===== src/rtl/addr_sequencer.sv =====
// Instruction-sequencing FSM that drives the PC/addressing-unit selects and memory handshake.
// Optional memory-timeout watchdog with sticky FAULT state: define ADDR_SEQ_TIMEOUT_EN.
module addr_sequencer (
  input  logic       clk,
  input  logic       rst,
  input  logic       start,
  input  logic       mem_ack,
  input  logic       op_valid,
  input  logic [2:0] op,
  output logic       ResetPC,
  output logic       PCplusI,
  output logic       PCplus1,
  output logic       Iplus0,
  output logic       Rplus0,
  output logic       PCenable,
  output logic       mem_req,
  output logic       ir_load,
  output logic       busy,
  output logic       fault
);

  localparam logic [2:0] OP_JREL = 3'b001;
  localparam logic [2:0] OP_JREG = 3'b010;
  localparam logic [2:0] OP_LDI  = 3'b011;
  localparam logic [2:0] OP_LDR  = 3'b100;
  localparam logic [2:0] OP_HALT = 3'b111;

  typedef enum logic [3:0] {
    S_IDLE,
    S_RESET_PC,
    S_FETCH,
    S_DECODE,
    S_EXEC,
    S_DATA,
    S_ADVANCE,
    S_HALT
`ifdef ADDR_SEQ_TIMEOUT_EN
    , S_FAULT
`endif
  } state_t;

  state_t     r_state;
  logic [2:0] r_op;

`ifdef ADDR_SEQ_TIMEOUT_EN
  logic [3:0] r_cnt;
  logic       w_wait;
  logic       w_timeout;

  // Only FETCH/DATA are ever entered from other states, so clearing elsewhere equals clear-on-entry.
  assign w_wait    = ((r_state == S_FETCH) || (r_state == S_DATA)) && !mem_ack;
  assign w_timeout = w_wait && (r_cnt == 4'd15);

  always_ff @(posedge clk or posedge rst) begin
    if (rst) begin
      r_cnt <= 4'd0;
    end else if (w_wait) begin
      r_cnt <= r_cnt + 4'd1;
    end else begin
      r_cnt <= 4'd0;
    end
  end
`endif

  always_ff @(posedge clk or posedge rst) begin
    if (rst) begin
      r_state <= S_IDLE;
      r_op    <= 3'b000;
    end else begin
      case (r_state)
        S_IDLE:     if (start) r_state <= S_RESET_PC;
        S_RESET_PC: r_state <= S_FETCH;
        S_FETCH: begin
          if (mem_ack) r_state <= S_DECODE;
`ifdef ADDR_SEQ_TIMEOUT_EN
          else if (w_timeout) r_state <= S_FAULT;
`endif
        end
        S_DECODE: begin
          if (op_valid) begin
            r_op    <= op;
            r_state <= S_EXEC;
          end
        end
        S_EXEC: begin
          case (r_op)
            OP_LDI, OP_LDR: r_state <= S_DATA;
            OP_HALT:        r_state <= S_HALT;
            default:        r_state <= S_FETCH;
          endcase
        end
        S_DATA: begin
          if (mem_ack) r_state <= S_ADVANCE;
`ifdef ADDR_SEQ_TIMEOUT_EN
          else if (w_timeout) r_state <= S_FAULT;
`endif
        end
        S_ADVANCE: r_state <= S_FETCH;
        S_HALT:    if (start) r_state <= S_ADVANCE;
`ifdef ADDR_SEQ_TIMEOUT_EN
        S_FAULT:   r_state <= S_FAULT;
`endif
        default:   r_state <= S_IDLE;
      endcase
    end
  end

  // Moore decode; ir_load is the only output qualified by a live input (the fetch ack).
  always_comb begin
    ResetPC  = 1'b0;
    PCplusI  = 1'b0;
    PCplus1  = 1'b0;
    Iplus0   = 1'b0;
    Rplus0   = 1'b0;
    PCenable = 1'b0;
    mem_req  = 1'b0;
    ir_load  = 1'b0;
    busy     = 1'b0;
    fault    = 1'b0;
    case (r_state)
      S_RESET_PC: begin
        ResetPC  = 1'b1;
        PCenable = 1'b1;
        busy     = 1'b1;
      end
      S_FETCH: begin
        mem_req = 1'b1;
        ir_load = mem_ack;
        busy    = 1'b1;
      end
      S_DECODE: busy = 1'b1;
      S_EXEC: begin
        busy = 1'b1;
        case (r_op)
          OP_JREL: begin
            PCplusI  = 1'b1;
            PCenable = 1'b1;
          end
          OP_JREG: begin
            Rplus0   = 1'b1;
            PCenable = 1'b1;
          end
          OP_LDI, OP_LDR, OP_HALT: ;
          default: begin
            PCplus1  = 1'b1;
            PCenable = 1'b1;
          end
        endcase
      end
      S_DATA: begin
        mem_req = 1'b1;
        busy    = 1'b1;
        Iplus0  = (r_op == OP_LDI);
        Rplus0  = (r_op != OP_LDI);
      end
      S_ADVANCE: begin
        PCplus1  = 1'b1;
        PCenable = 1'b1;
        busy     = 1'b1;
      end
`ifdef ADDR_SEQ_TIMEOUT_EN
      S_FAULT: fault = 1'b1;
`endif
      default: ;
    endcase
  end

endmodule

===== config.mk =====
export PLATFORM = ihp-sg13g2
export DESIGN_NAME = addr_sequencer
export DESIGN_NICKNAME = d
export VERILOG_FILES = /design/src/rtl/addr_sequencer.sv
export SDC_FILE = /design/constraint.sdc
export NUM_CORES = 1
export LEC_CHECK = 0
export BUFFER_PORTS_ARGS = -buffer_cell sg13g2_buf_2
export CAP_MARGIN = 20
export CORE_AREA = 17 17 80 83
export DETAILED_ROUTE_END_ITERATION = 10
export DIE_AREA = 0 0 97 100
export GPL_TIMING_DRIVEN = 0
export PLACE_DENSITY = 0.37
export SLEW_MARGIN = 10
export SYNTH_ARGS = -nofsm -noshare
export SYNTH_HDL_FRONTEND = slang
export SYNTH_SLANG_ARGS = --single-unit

===== constraint.sdc =====
create_clock -name clk -period 1.9 [get_ports clk]
set_clock_uncertainty 0.15 [all_clocks]
set_input_delay 0.095 -clock clk [delete_from_list [all_inputs] [get_ports clk]]
set_output_delay 0.095 -clock clk [all_outputs]
set_load 0.1 [all_outputs]

Word level (Yosys, flattened, before mapping)
Index checks and enable logic that the tools add are counted.
- bits of input ports: 8
- bits in registers: 7
- word-level logic and storage cells: 49
- output and inout port bits: 10
- equality and inequality tests: 18
- mux-type cells: 20
- reduce and logical (&&, ||, !) cells: 9
- operators by type and width (kind ; number):
    $pmux 4 s7 ; 1
    $mux 4 ; 5
    $eq 4x3->1 const B ; 4
    $mux 1 ; 10
    $ne 2x2->1 const B ; 5
    $eq 4x2->1 const B ; 2
    $eq 3x2->1 const B ; 2
    $eq 3x3->1 const B ; 2
    $pmux 1 s2 ; 3
    $pmux 3 s2 ; 1
    $reduce_or 2->1 ; 3
    $reduce_or 6->1 ; 1
    $reduce_and 5->1 ; 1
    $reduce_or 5->1 ; 1
    $eq 4x1->1 const B ; 1
    $logic_not 4->1 ; 1
    $eq 3x1->1 const B ; 1
    $ne 3x2->1 const B ; 1
    $reduce_or 3->1 ; 1
    $reduce_and 2->1 ; 1

Longest topological paths before layout
Gate-level depths: netlist of the first run.
- depth after elaboration: 4
- depth in mapped cells: 5
- mapped depth without buffers: 4

Worst setup path after synthesis of the first run
OpenSTA, ideal clock, no wires.
- path kind: flip-flop to output port
- from: register r_state[2]
- to: output PCplusI
- data arrival time: 1.642 ns
- data required time: 1.655 ns
- cell stages (with the launch flop): 4
- slack: 0.013 ns
- buffers on the path: 1
- path through: dfrbpq_1 -> buf_8 -> nand2b_1 -> nor4_1
- cells in the longest elaborated chain, start to end: 2
- ends and longest elaborated chain (item ; RTL line ; source):
    start: declaration ; 42 ; state_t r_state;
    start signal: assignment ; 67 ; r_state <= S_IDLE;
    start signal: assignment ; 71 ; S_IDLE: if (start) r_state <= S_RESET_PC;
    start signal: assignment ; 72 ; S_RESET_PC: r_state <= S_FETCH;
    $eq 4x3->1 ; 120 ; case (r_state)
    $mux 1 ; 120 ;
    end: declaration ; 11 ; output logic PCplusI,
Every way passes these cells.

Worst setup path after layout of the first run
- from: register r_state[0]
- to: output PCenable
- cells in the longest elaborated chain, start to end: 3
- elaborated cells on any way between the ends: 5
- classes of those cells: 3 x eq/ne; 1 x mux; 1 x reduce/logical
- ends and longest elaborated chain (item ; RTL line ; source):
    $eq 4x3->1 or $eq 4x1->1 (tied branches) ; 120 ;
    $reduce_or 2->1 (no source line) ; - ;
    $pmux 1 s2 * ; 120 ;
    end: declaration ; 15 ; output logic PCenable,
Every way passes the cells marked *; elsewhere a longest branch is shown, timed or not.

==> results_dict.tcl, run 1 <==
set metrics [dict create \
    slew_headroom 0.915 \
    io_buffers 16 \
    status "completed" \
    path_clk_slew_ps 40 \
    rsz0062_at_grt "no" \
    vias 447 \
    p_leak_nw 170 \
    ir_drop_mv 2.28 \
    route.detailed.wl_per_inst_um 22.0 \
    final_max_slew_viol_count 0 \
    grt_use_total 0.0299 \
    n_tap_cell 0 \
    gr-total-overflow 0 \
    io_pins 18 \
    diodes 0 \
    drv_cap 0 \
    synth.area.top_cells "dfrbpq_1, a21oi_1, mux2_1" \
    worst-path-max-fanout 8 \
    finalCritPeriodShare 0.742 \
    wirelength_um 1870 \
    final_common_cell "buf_2" \
    power_density_nw_per_um2 846 \
    drc 0 \
    cp.required_ps 1650 \
    crit_arrival_ps 1170 \
    area_delta_synth_final_pct 28.2 \
    numCtsBuffers 3 \
    seq_area_frac_synth 0.340 \
    final_cell_mix "buf_2, a21oi_1, nand2b_1" \
    first_pass_iters 3 \
    r2r_slack_ps 830 \
    setup_violations 0 \
    antenna_left 0 \
    period_needed_ps 1410 \
    layout.nets 95 \
    synth_area_um2 864 \
    gp_congestion 0.455 \
    clock.fmax_mhz 709 \
    drv_fanout 0 \
    worst_hold_path.num_cells 3 \
    fin_tns_setup_ps 0 \
    tightestPinTransition_ps 214 \
    worst_slack_ps 490 \
    yosys_warnings 1 \
    initial_core_util 0.229 \
    htreeDepth 1 \
    grt_first_pass_wirelength_um 3110 \
    synth.top_cell.area_share 0.340 \
    antenna_found_initial 0 \
    drive_gt1_frac 0.318 \
    hold_start "op_valid" \
    clock_path_buffers 2 \
    post-place-ws_ps 641 \
    grt_start_max_net_pins 9 \
    r2r_cells 6 \
    coreArea_um2 3770 \
    cts-root-buf "buf_2" \
    syn-mean-instance-area_um2 14.4 \
    cts_tree "built" \
    dpl.hpwl_um 1500 \
    fill_cells 275 \
    r2r-end "r_state[0]" \
    start_kind "register" \
    finalHoldViolCount 0 \
    die_y_um 100 \
    dieArea_um2 9700 \
    syn-num-nets 68 \
    synth_seq_cells 6 \
    yosysUniqueCellTypes 26 \
    die_x_um 97 \
    first_iter_violations 17 \
    grt_pass1_vias 504 \
    syn_inst 60 \
    rows 16 \
    synth_top_area_cell "dfrbpq_1" \
    critPathKind "register to output port" \
    clock_latency_ps 150 \
    via_per_inst 5.26 \
    r2r-start "r_state[2]" \
    cp-end-kind "output port" \
    holdPathEnd "r_state[2]" \
    hp-class "input port to register" \
    cts.sink_count 6 \
]
==> layout make-up <==
cell class | instances | area [um^2] | share of cell area
Multi-Input combinational cell | 45 | 472 | 0.426
Sequential cell | 6 | 294 | 0.266
Timing Repair Buffer | 22 | 216 | 0.195
Buffer | 4 | 63.5 | 0.0574
Clock buffer | 3 | 27.2 | 0.0246
Inverter | 4 | 27.2 | 0.0246
Tie cell | 1 | 7.26 | 0.00656
==> routing by layer <==
layer,global-route usage,wire length (um),up-vias
Metal1,-,-,260
Metal2,0.0826,1040,185
Metal3,0.0429,813,2
Metal4,0,15,0
Metal5,0,0,-
==> power by group <==
group	internal, W	total, W	switching, W
logic	0.000214	0.000576	0.000361
clock network	0.0000310	0.0000600	0.0000289
registers	0.000253	0.000300	0.0000474
==> registers in the layout, summed over array words and instances (netlist names) <==
| register | flops |
|---|---|
| r_op | 3 |
| r_state | 3 |
==> kinds of logic after synthesis <==
logic type	count (synthesis)	share of synthesized area
and+or+nand+nor	26	0.288
AOI/OAI and AO/OA	15	0.174
buffers and inverters	8	0.105
DFF	6	0.340
muxes	4	0.0840
other	1	0.00840
==> metrics by stage <==
| step | hold slack [ps] | instances | area [um^2] | util | total power (W) |
|---|---|---|---|---|---|
| final | 26.2 | 85 | 1110 | 0.293 | 0.000936 |
| after global routing | 34.8 | 85 | 1110 | 0.293 | 0.00100 |
| after CTS | 29.3 | 85 | 1110 | 0.293 | 0.000949 |
| after detailed placement | 135 | 79 | 1030 | 0.273 | 0.000883 |
| after global placement | 133 | 76 | 1010 | 0.267 | 0.000876 |
| after floorplan | 74.2 | 60 | 864 | - | 0.000766 |
==> synthesized netlist by cell type <==
cell type and count:
a221oi_1 1, buf_2 1, tielo 1, and3_2 1, nor3_1 3, nand3b_1 2
buf_8 2, nand2_1 2, a22oi_1 1, o21ai_1 3, a21o_1 2, nor2b_1 1
nor2_1 4, inv_1 3, nand3_1 1, inv_4 1, a21oi_1 8, dfrbpq_1 6
nor4_1 1, and2_2 1, and2_1 1, nand2b_1 7, mux2_1 4, nand2b_2 1
buf_1 1, nor2b_2 1
==> timing repair <==
item | in CTS | in global routing
resized for setup | 0 | 0
endpoints found under the setup margin | 0 | 0
hold buffers | 3 | 0
hold endpoints to repair | 3 | 0
setup buffers | 0 | 0
==> worst max path at each step <==
stage	startpoint	endpoint	slack, ps
5_1_grt	r_state[0]	Iplus0	370
3_3_place_gp	r_op[2]	PCenable	780
4_1_cts	r_state[0]	PCenable	470
3_5_place_dp	r_state[0]	PCenable	640
6_report	r_state[0]	PCenable	490
2_1_floorplan	r_state[2]	PCplusI	10
==> critical path, stage by stage, from the launching register on <==
cell and delay, ps:
dfrbpq_1 220, buf_8 90, buf_1 150, nor2b_1 150
and2_1 120, a21o_1 70, buf_2 210
Note: power is estimated with default switching activity, not from simulation.
==> run 2, diff against run 1 <==
==> constraint.sdc (replaced) <==
create_clock -name clk -period 1.4 [get_ports clk]
set_clock_uncertainty 0.15 [all_clocks]
set_input_delay 0.07 -clock clk [delete_from_list [all_inputs] [get_ports clk]]
set_output_delay 0.07 -clock clk [all_outputs]
set_load 0.1 [all_outputs]
==> results_dict.tcl, run 2 (synthesis results as in run 1) <==
set metrics [dict create \
    grt_first_pass_wirelength_um 2990 \
    final_common_cell "buf_2" \
    setup_violations 0 \
    drv_fanout 0 \
    final_max_slew_viol_count 0 \
    first_pass_iters 4 \
    swShare 0.465 \
    initial_core_util 0.229 \
    dpl.hpwl_um 1490 \
    cts.sink_count 6 \
    coreArea_um2 3770 \
    hp-class "input port to register" \
    p_leak_nw 166 \
    r2r-end "r_state[0]" \
    first_iter_violations 20 \
    grt_pass1_vias 534 \
    top_regs "r_op: 3 flops, r_state: 3 flops" \
    die_y_um 100 \
    intPower_w 0.000706 \
    tightestPinTransition_ps 214 \
    critPathKind "register to output port" \
    drv_cap 0 \
    area_delta_synth_final_pct 37.2 \
    period_needed_ps 1290 \
    layout.nets 96 \
    power_frac_seq 0.310 \
    fin_tns_setup_ps 0 \
    status "completed" \
    rows 16 \
    diodes 0 \
    cp-end-kind "output port" \
    finalHoldViolCount 0 \
    antenna_left 0 \
    die_x_um 97 \
    io_pins 18 \
    place_inst 79 \
    cp.required_ps 1180 \
    hold_start "start" \
    r2r_slack_ps 380 \
    worst_hold_path.num_cells 5 \
    power_frac_comb 0.628 \
    metal3_length_um 944 \
    final_util 0.314 \
    clock.fmax_mhz 774 \
    gr-total-overflow 0 \
    slew_headroom 0.915 \
    drive_gt1_frac 0.384 \
    r2r-start "r_state[2]" \
    fill_cells 271 \
    crit_arrival_ps 1070 \
    wl_metal2_um 929 \
    dieArea_um2 9700 \
    wirelength_um 1870 \
    grt_use_total 0.0294 \
    antenna_found_initial 0 \
    worst-path-max-fanout 8 \
    holdPathEnd "r_state[0]" \
    start_kind "register" \
    grt_start_max_net_pins 9 \
    io_buffers 16 \
    route.detailed.wl_per_inst_um 21.8 \
    dr.max_layer_used "Metal3" \
    gp_congestion 0.462 \
    cts_tree "built" \
    rsz0062_at_grt "no" \
    final_cell_mix "buf_2, a21oi_1, nand2b_1" \
    drc 0 \
    via_per_inst 5.44 \
    r2r_cells 6 \
    n_tap_cell 0 \
    clock_path_buffers 2 \
    numCtsBuffers 3 \
    htreeDepth 1 \
    switchingPower_w 0.000614 \
    path_clk_slew_ps 40 \
    finalCritPeriodShare 0.923 \
    dr_wl_metal4_um 0 \
    clock_power_share 0.062 \
    clock_latency_ps 140 \
    worst_slack_ps 108 \
    cts-root-buf "buf_2" \
    vias 468 \
    finalNonFillerCells 86 \
    ir_drop_mv 4.93 \
    power_density_nw_per_um2 1110 \
    post-place-ws_ps 175 \
]
## run 2: layout make-up
| class | count | area (um^2) | area share |
|---|---|---|---|
| multi-input combinational | 45 | 499 | 0.421 |
| sequential | 6 | 294 | 0.248 |
| timing repair buffer | 23 | 267 | 0.225 |
| buffer | 4 | 63.5 | 0.0536 |
| clock buffer | 3 | 27.2 | 0.0230 |
| inverter | 4 | 27.2 | 0.0230 |
| tie | 1 | 7.26 | 0.00613 |
## run 2: what timing repair did
action,4_1_cts,5_1_grt
resized for setup,0,7
hold buffers,4,0
endpoints found under the hold margin,4,0
setup buffers,0,0
endpoints found under the setup margin,0,6
## run 2: per-layer routing
metal,track usage,up-vias
Metal5,0,-
Metal3,0.0562,0
Metal4,0,0
Metal1,-,260
Metal2,0.0618,208
## run 2: worst max path at each step
stage,from,endpoint,slack [ps],depth (start not counted)
after floorplan,r_state[1],mem_req,30,3
after global placement,r_op[2],PCenable,280,5
after detailed placement,r_state[0],Iplus0,180,6
after CTS,r_state[0],Iplus0,5,6
after global routing,r_state[1],mem_req,20,5
final,r_state[0],Iplus0,110,6
## run 2: metrics by stage
stage / area [um^2] / power, W / hold slack, ps
after floorplan: 891 / 0.00106 / 49.2
after global placement: 1040 / 0.00121 / 110
after detailed placement: 1060 / 0.00121 / 111
after CTS: 1150 / 0.00130 / 89.6
after global routing: 1180 / 0.00140 / 122
final: 1180 / 0.00132 / 82.2
## run 2: worst max-delay path, stage by stage, from the launching register on
cell and delay, ps:
dfrbpq_1 220, buf_8 90, buf_2 120, nor2b_1 140, nand2_1 100, nor2_1 80, buf_4 180
## run 2: power groups by stage
| stage | Sequential (W) | Clock [W] | Combinational [W] |
|---|---|---|---|
| after global placement | 0.000418 | 0 | 0.000791 |
| after CTS | 0.000412 | 0.0000818 | 0.000808 |
| final | 0.000410 | 0.0000814 | 0.000829 |
| after detailed placement | 0.000415 | 0 | 0.000800 |
| after floorplan | 0.000398 | 0 | 0.000660 |
| after global routing | 0.000421 | 0.0000895 | 0.000891 |
==> run 3, diff against run 2 <==
--- a/config.mk
+++ b/config.mk
@@ -8,6 +8,7 @@
 export BUFFER_PORTS_ARGS = -buffer_cell sg13g2_buf_2
 export CAP_MARGIN = 20
 export CORE_AREA = 17 17 80 83
+export CTS_BUF_LIST = sg13g2_buf_4
 export DETAILED_ROUTE_END_ITERATION = 10
 export DIE_AREA = 0 0 97 100
 export GPL_TIMING_DRIVEN = 0
==> results_dict.tcl, run 3 (synthesis results as in run 1) <==
set metrics [dict create \
    status "completed" \
    cts_setup_buffers 0 \
    worst_slack_ps 104 \
    drive_gt1_frac 0.384 \
    grt_start_max_net_pins 9 \
    fin_tns_setup_ps 0 \
    dieArea_um2 9700 \
    first_iter_violations 17 \
    drc 0 \
    power_density_nw_per_um2 1130 \
    io_buffers 16 \
    layout.nets 96 \
    clock_latency_ps 160 \
    path_clk_slew_ps 30 \
    cts_tree "built" \
    regArea_um2 294 \
    drv_fanout 0 \
    cp.required_ps 1180 \
    via_per_inst 5.45 \
    first_pass_iters 4 \
    io_pins 18 \
    crit_arrival_ps 1080 \
    route.detailed.wl_per_inst_um 21.9 \
    finalHoldViolCount 0 \
    crit_path_end "PCenable" \
    slew_headroom 0.915 \
    grt_first_pass_wirelength_um 2970 \
    start_kind "register" \
    fill_cells 269 \
    gr-total-overflow 0 \
    area_delta_synth_final_pct 39.1 \
    final_max_slew_viol_count 0 \
    tightestPinTransition_ps 214 \
    r2r-start "r_state[2]" \
    numCtsBuffers 3 \
    finalNonFillerCells 86 \
    diodes 0 \
    grt_use_total 0.0293 \
    cts-root-buf "buf_4" \
    critPathKind "register to output port" \
    cts.sink_count 6 \
    cp-end-kind "output port" \
    p_leak_nw 166 \
    r2r_slack_ps 380 \
    coreArea_um2 3770 \
    wirelength_um 1880 \
    rsz0062_at_grt "no" \
    antenna_found_initial 0 \
    gp_congestion 0.462 \
    worst_hold_path.num_cells 5 \
    initial_core_util 0.229 \
    top_regs "r_op: 3 flops, r_state: 3 flops" \
    drv_cap 0 \
    rows 16 \
    finalCritPeriodShare 0.926 \
    final_cell_mix "buf_2, a21oi_1, nand2b_1" \
    ir_drop_mv 7.09 \
    htreeDepth 1 \
    place_inst 79 \
    period_needed_ps 1300 \
    setup_violations 0 \
    dpl.hpwl_um 1490 \
    clock_path_buffers 2 \
    n_tap_cell 0 \
    antenna_left 0 \
    grt_pass1_vias 528 \
    r2r-end "r_state[0]" \
    die_y_um 100 \
    worst-path-max-fanout 8 \
    vias 469 \
    post-place-ws_ps 175 \
    crit_start "r_state[1]" \
    whs_ps 68.4 \
    die_x_um 97 \
    multi_input_area_um2 499 \
    hp-class "input port to register" \
    final_common_cell "buf_2" \
    final_util 0.318 \
    clock.fmax_mhz 772 \
    r2r_cells 6 \
]
## run 3: worst min-delay path by stage
stage          startpoint    endpoint  slack (ps)
2_1_floorplan       op[0]     r_op[0]          50
3_3_place_gp        op[0]     r_op[0]         110
3_5_place_dp        op[2]     r_op[2]         110
4_1_cts             start  r_state[0]          80
5_1_grt               rst  r_state[2]         120
6_report            start  r_state[0]          70
## run 3: per-layer routing
| metal | part of all wire | wire, um | vias to the layer above | track usage |
|---|---|---|---|---|
| Metal1 | - | - | 260 | - |
| Metal2 | 0.50 | 936 | 207 | 0.0597 |
| Metal3 | 0.50 | 943 | 2 | 0.0573 |
| Metal4 | 0.00053 | 1 | 0 | 0 |
| Metal5 | 0 | 0 | - | 0 |
## run 3: cell type report
type	count	share of cell area
Multi-Input combinational cell	45	0.415
Sequential cell	6	0.245
Inverter	4	0.0227
Buffer	4	0.0529
Clock buffer	3	0.0363
Timing Repair Buffer	23	0.222
Tie cell	1	0.00604
## run 3: where the power goes
part | switching [W] | total (W) | internal (W)
Combinational | 0.000508 | 0.000829 | 0.000321
Sequential | 0.0000663 | 0.000410 | 0.000344
Clock | 0.0000423 | 0.000120 | 0.0000780
Total | 0.000616 | 0.00136 | 0.000743
## run 3: critical path, stage by stage (launching register included)
cell and delay, ps:
dfrbpq_1 190, buf_2 90, buf_1 190, nor2b_1 90, and2_1 100, a21o_2 130, buf_4 140
## run 3: metrics by stage
stage	power [W]	area (um^2)
2_1_floorplan	0.00106	891
3_3_place_gp	0.00121	1040
3_5_place_dp	0.00121	1060
4_1_cts	0.00135	1180
5_1_grt	0.00144	1200
6_report	0.00136	1200
## run 3: what timing repair did
action,in CTS,in global routing
pin swaps,0,0
endpoints found under the hold margin,4,0
endpoints found under the setup margin,2,6
resized for setup,2,5
hold buffers,4,0
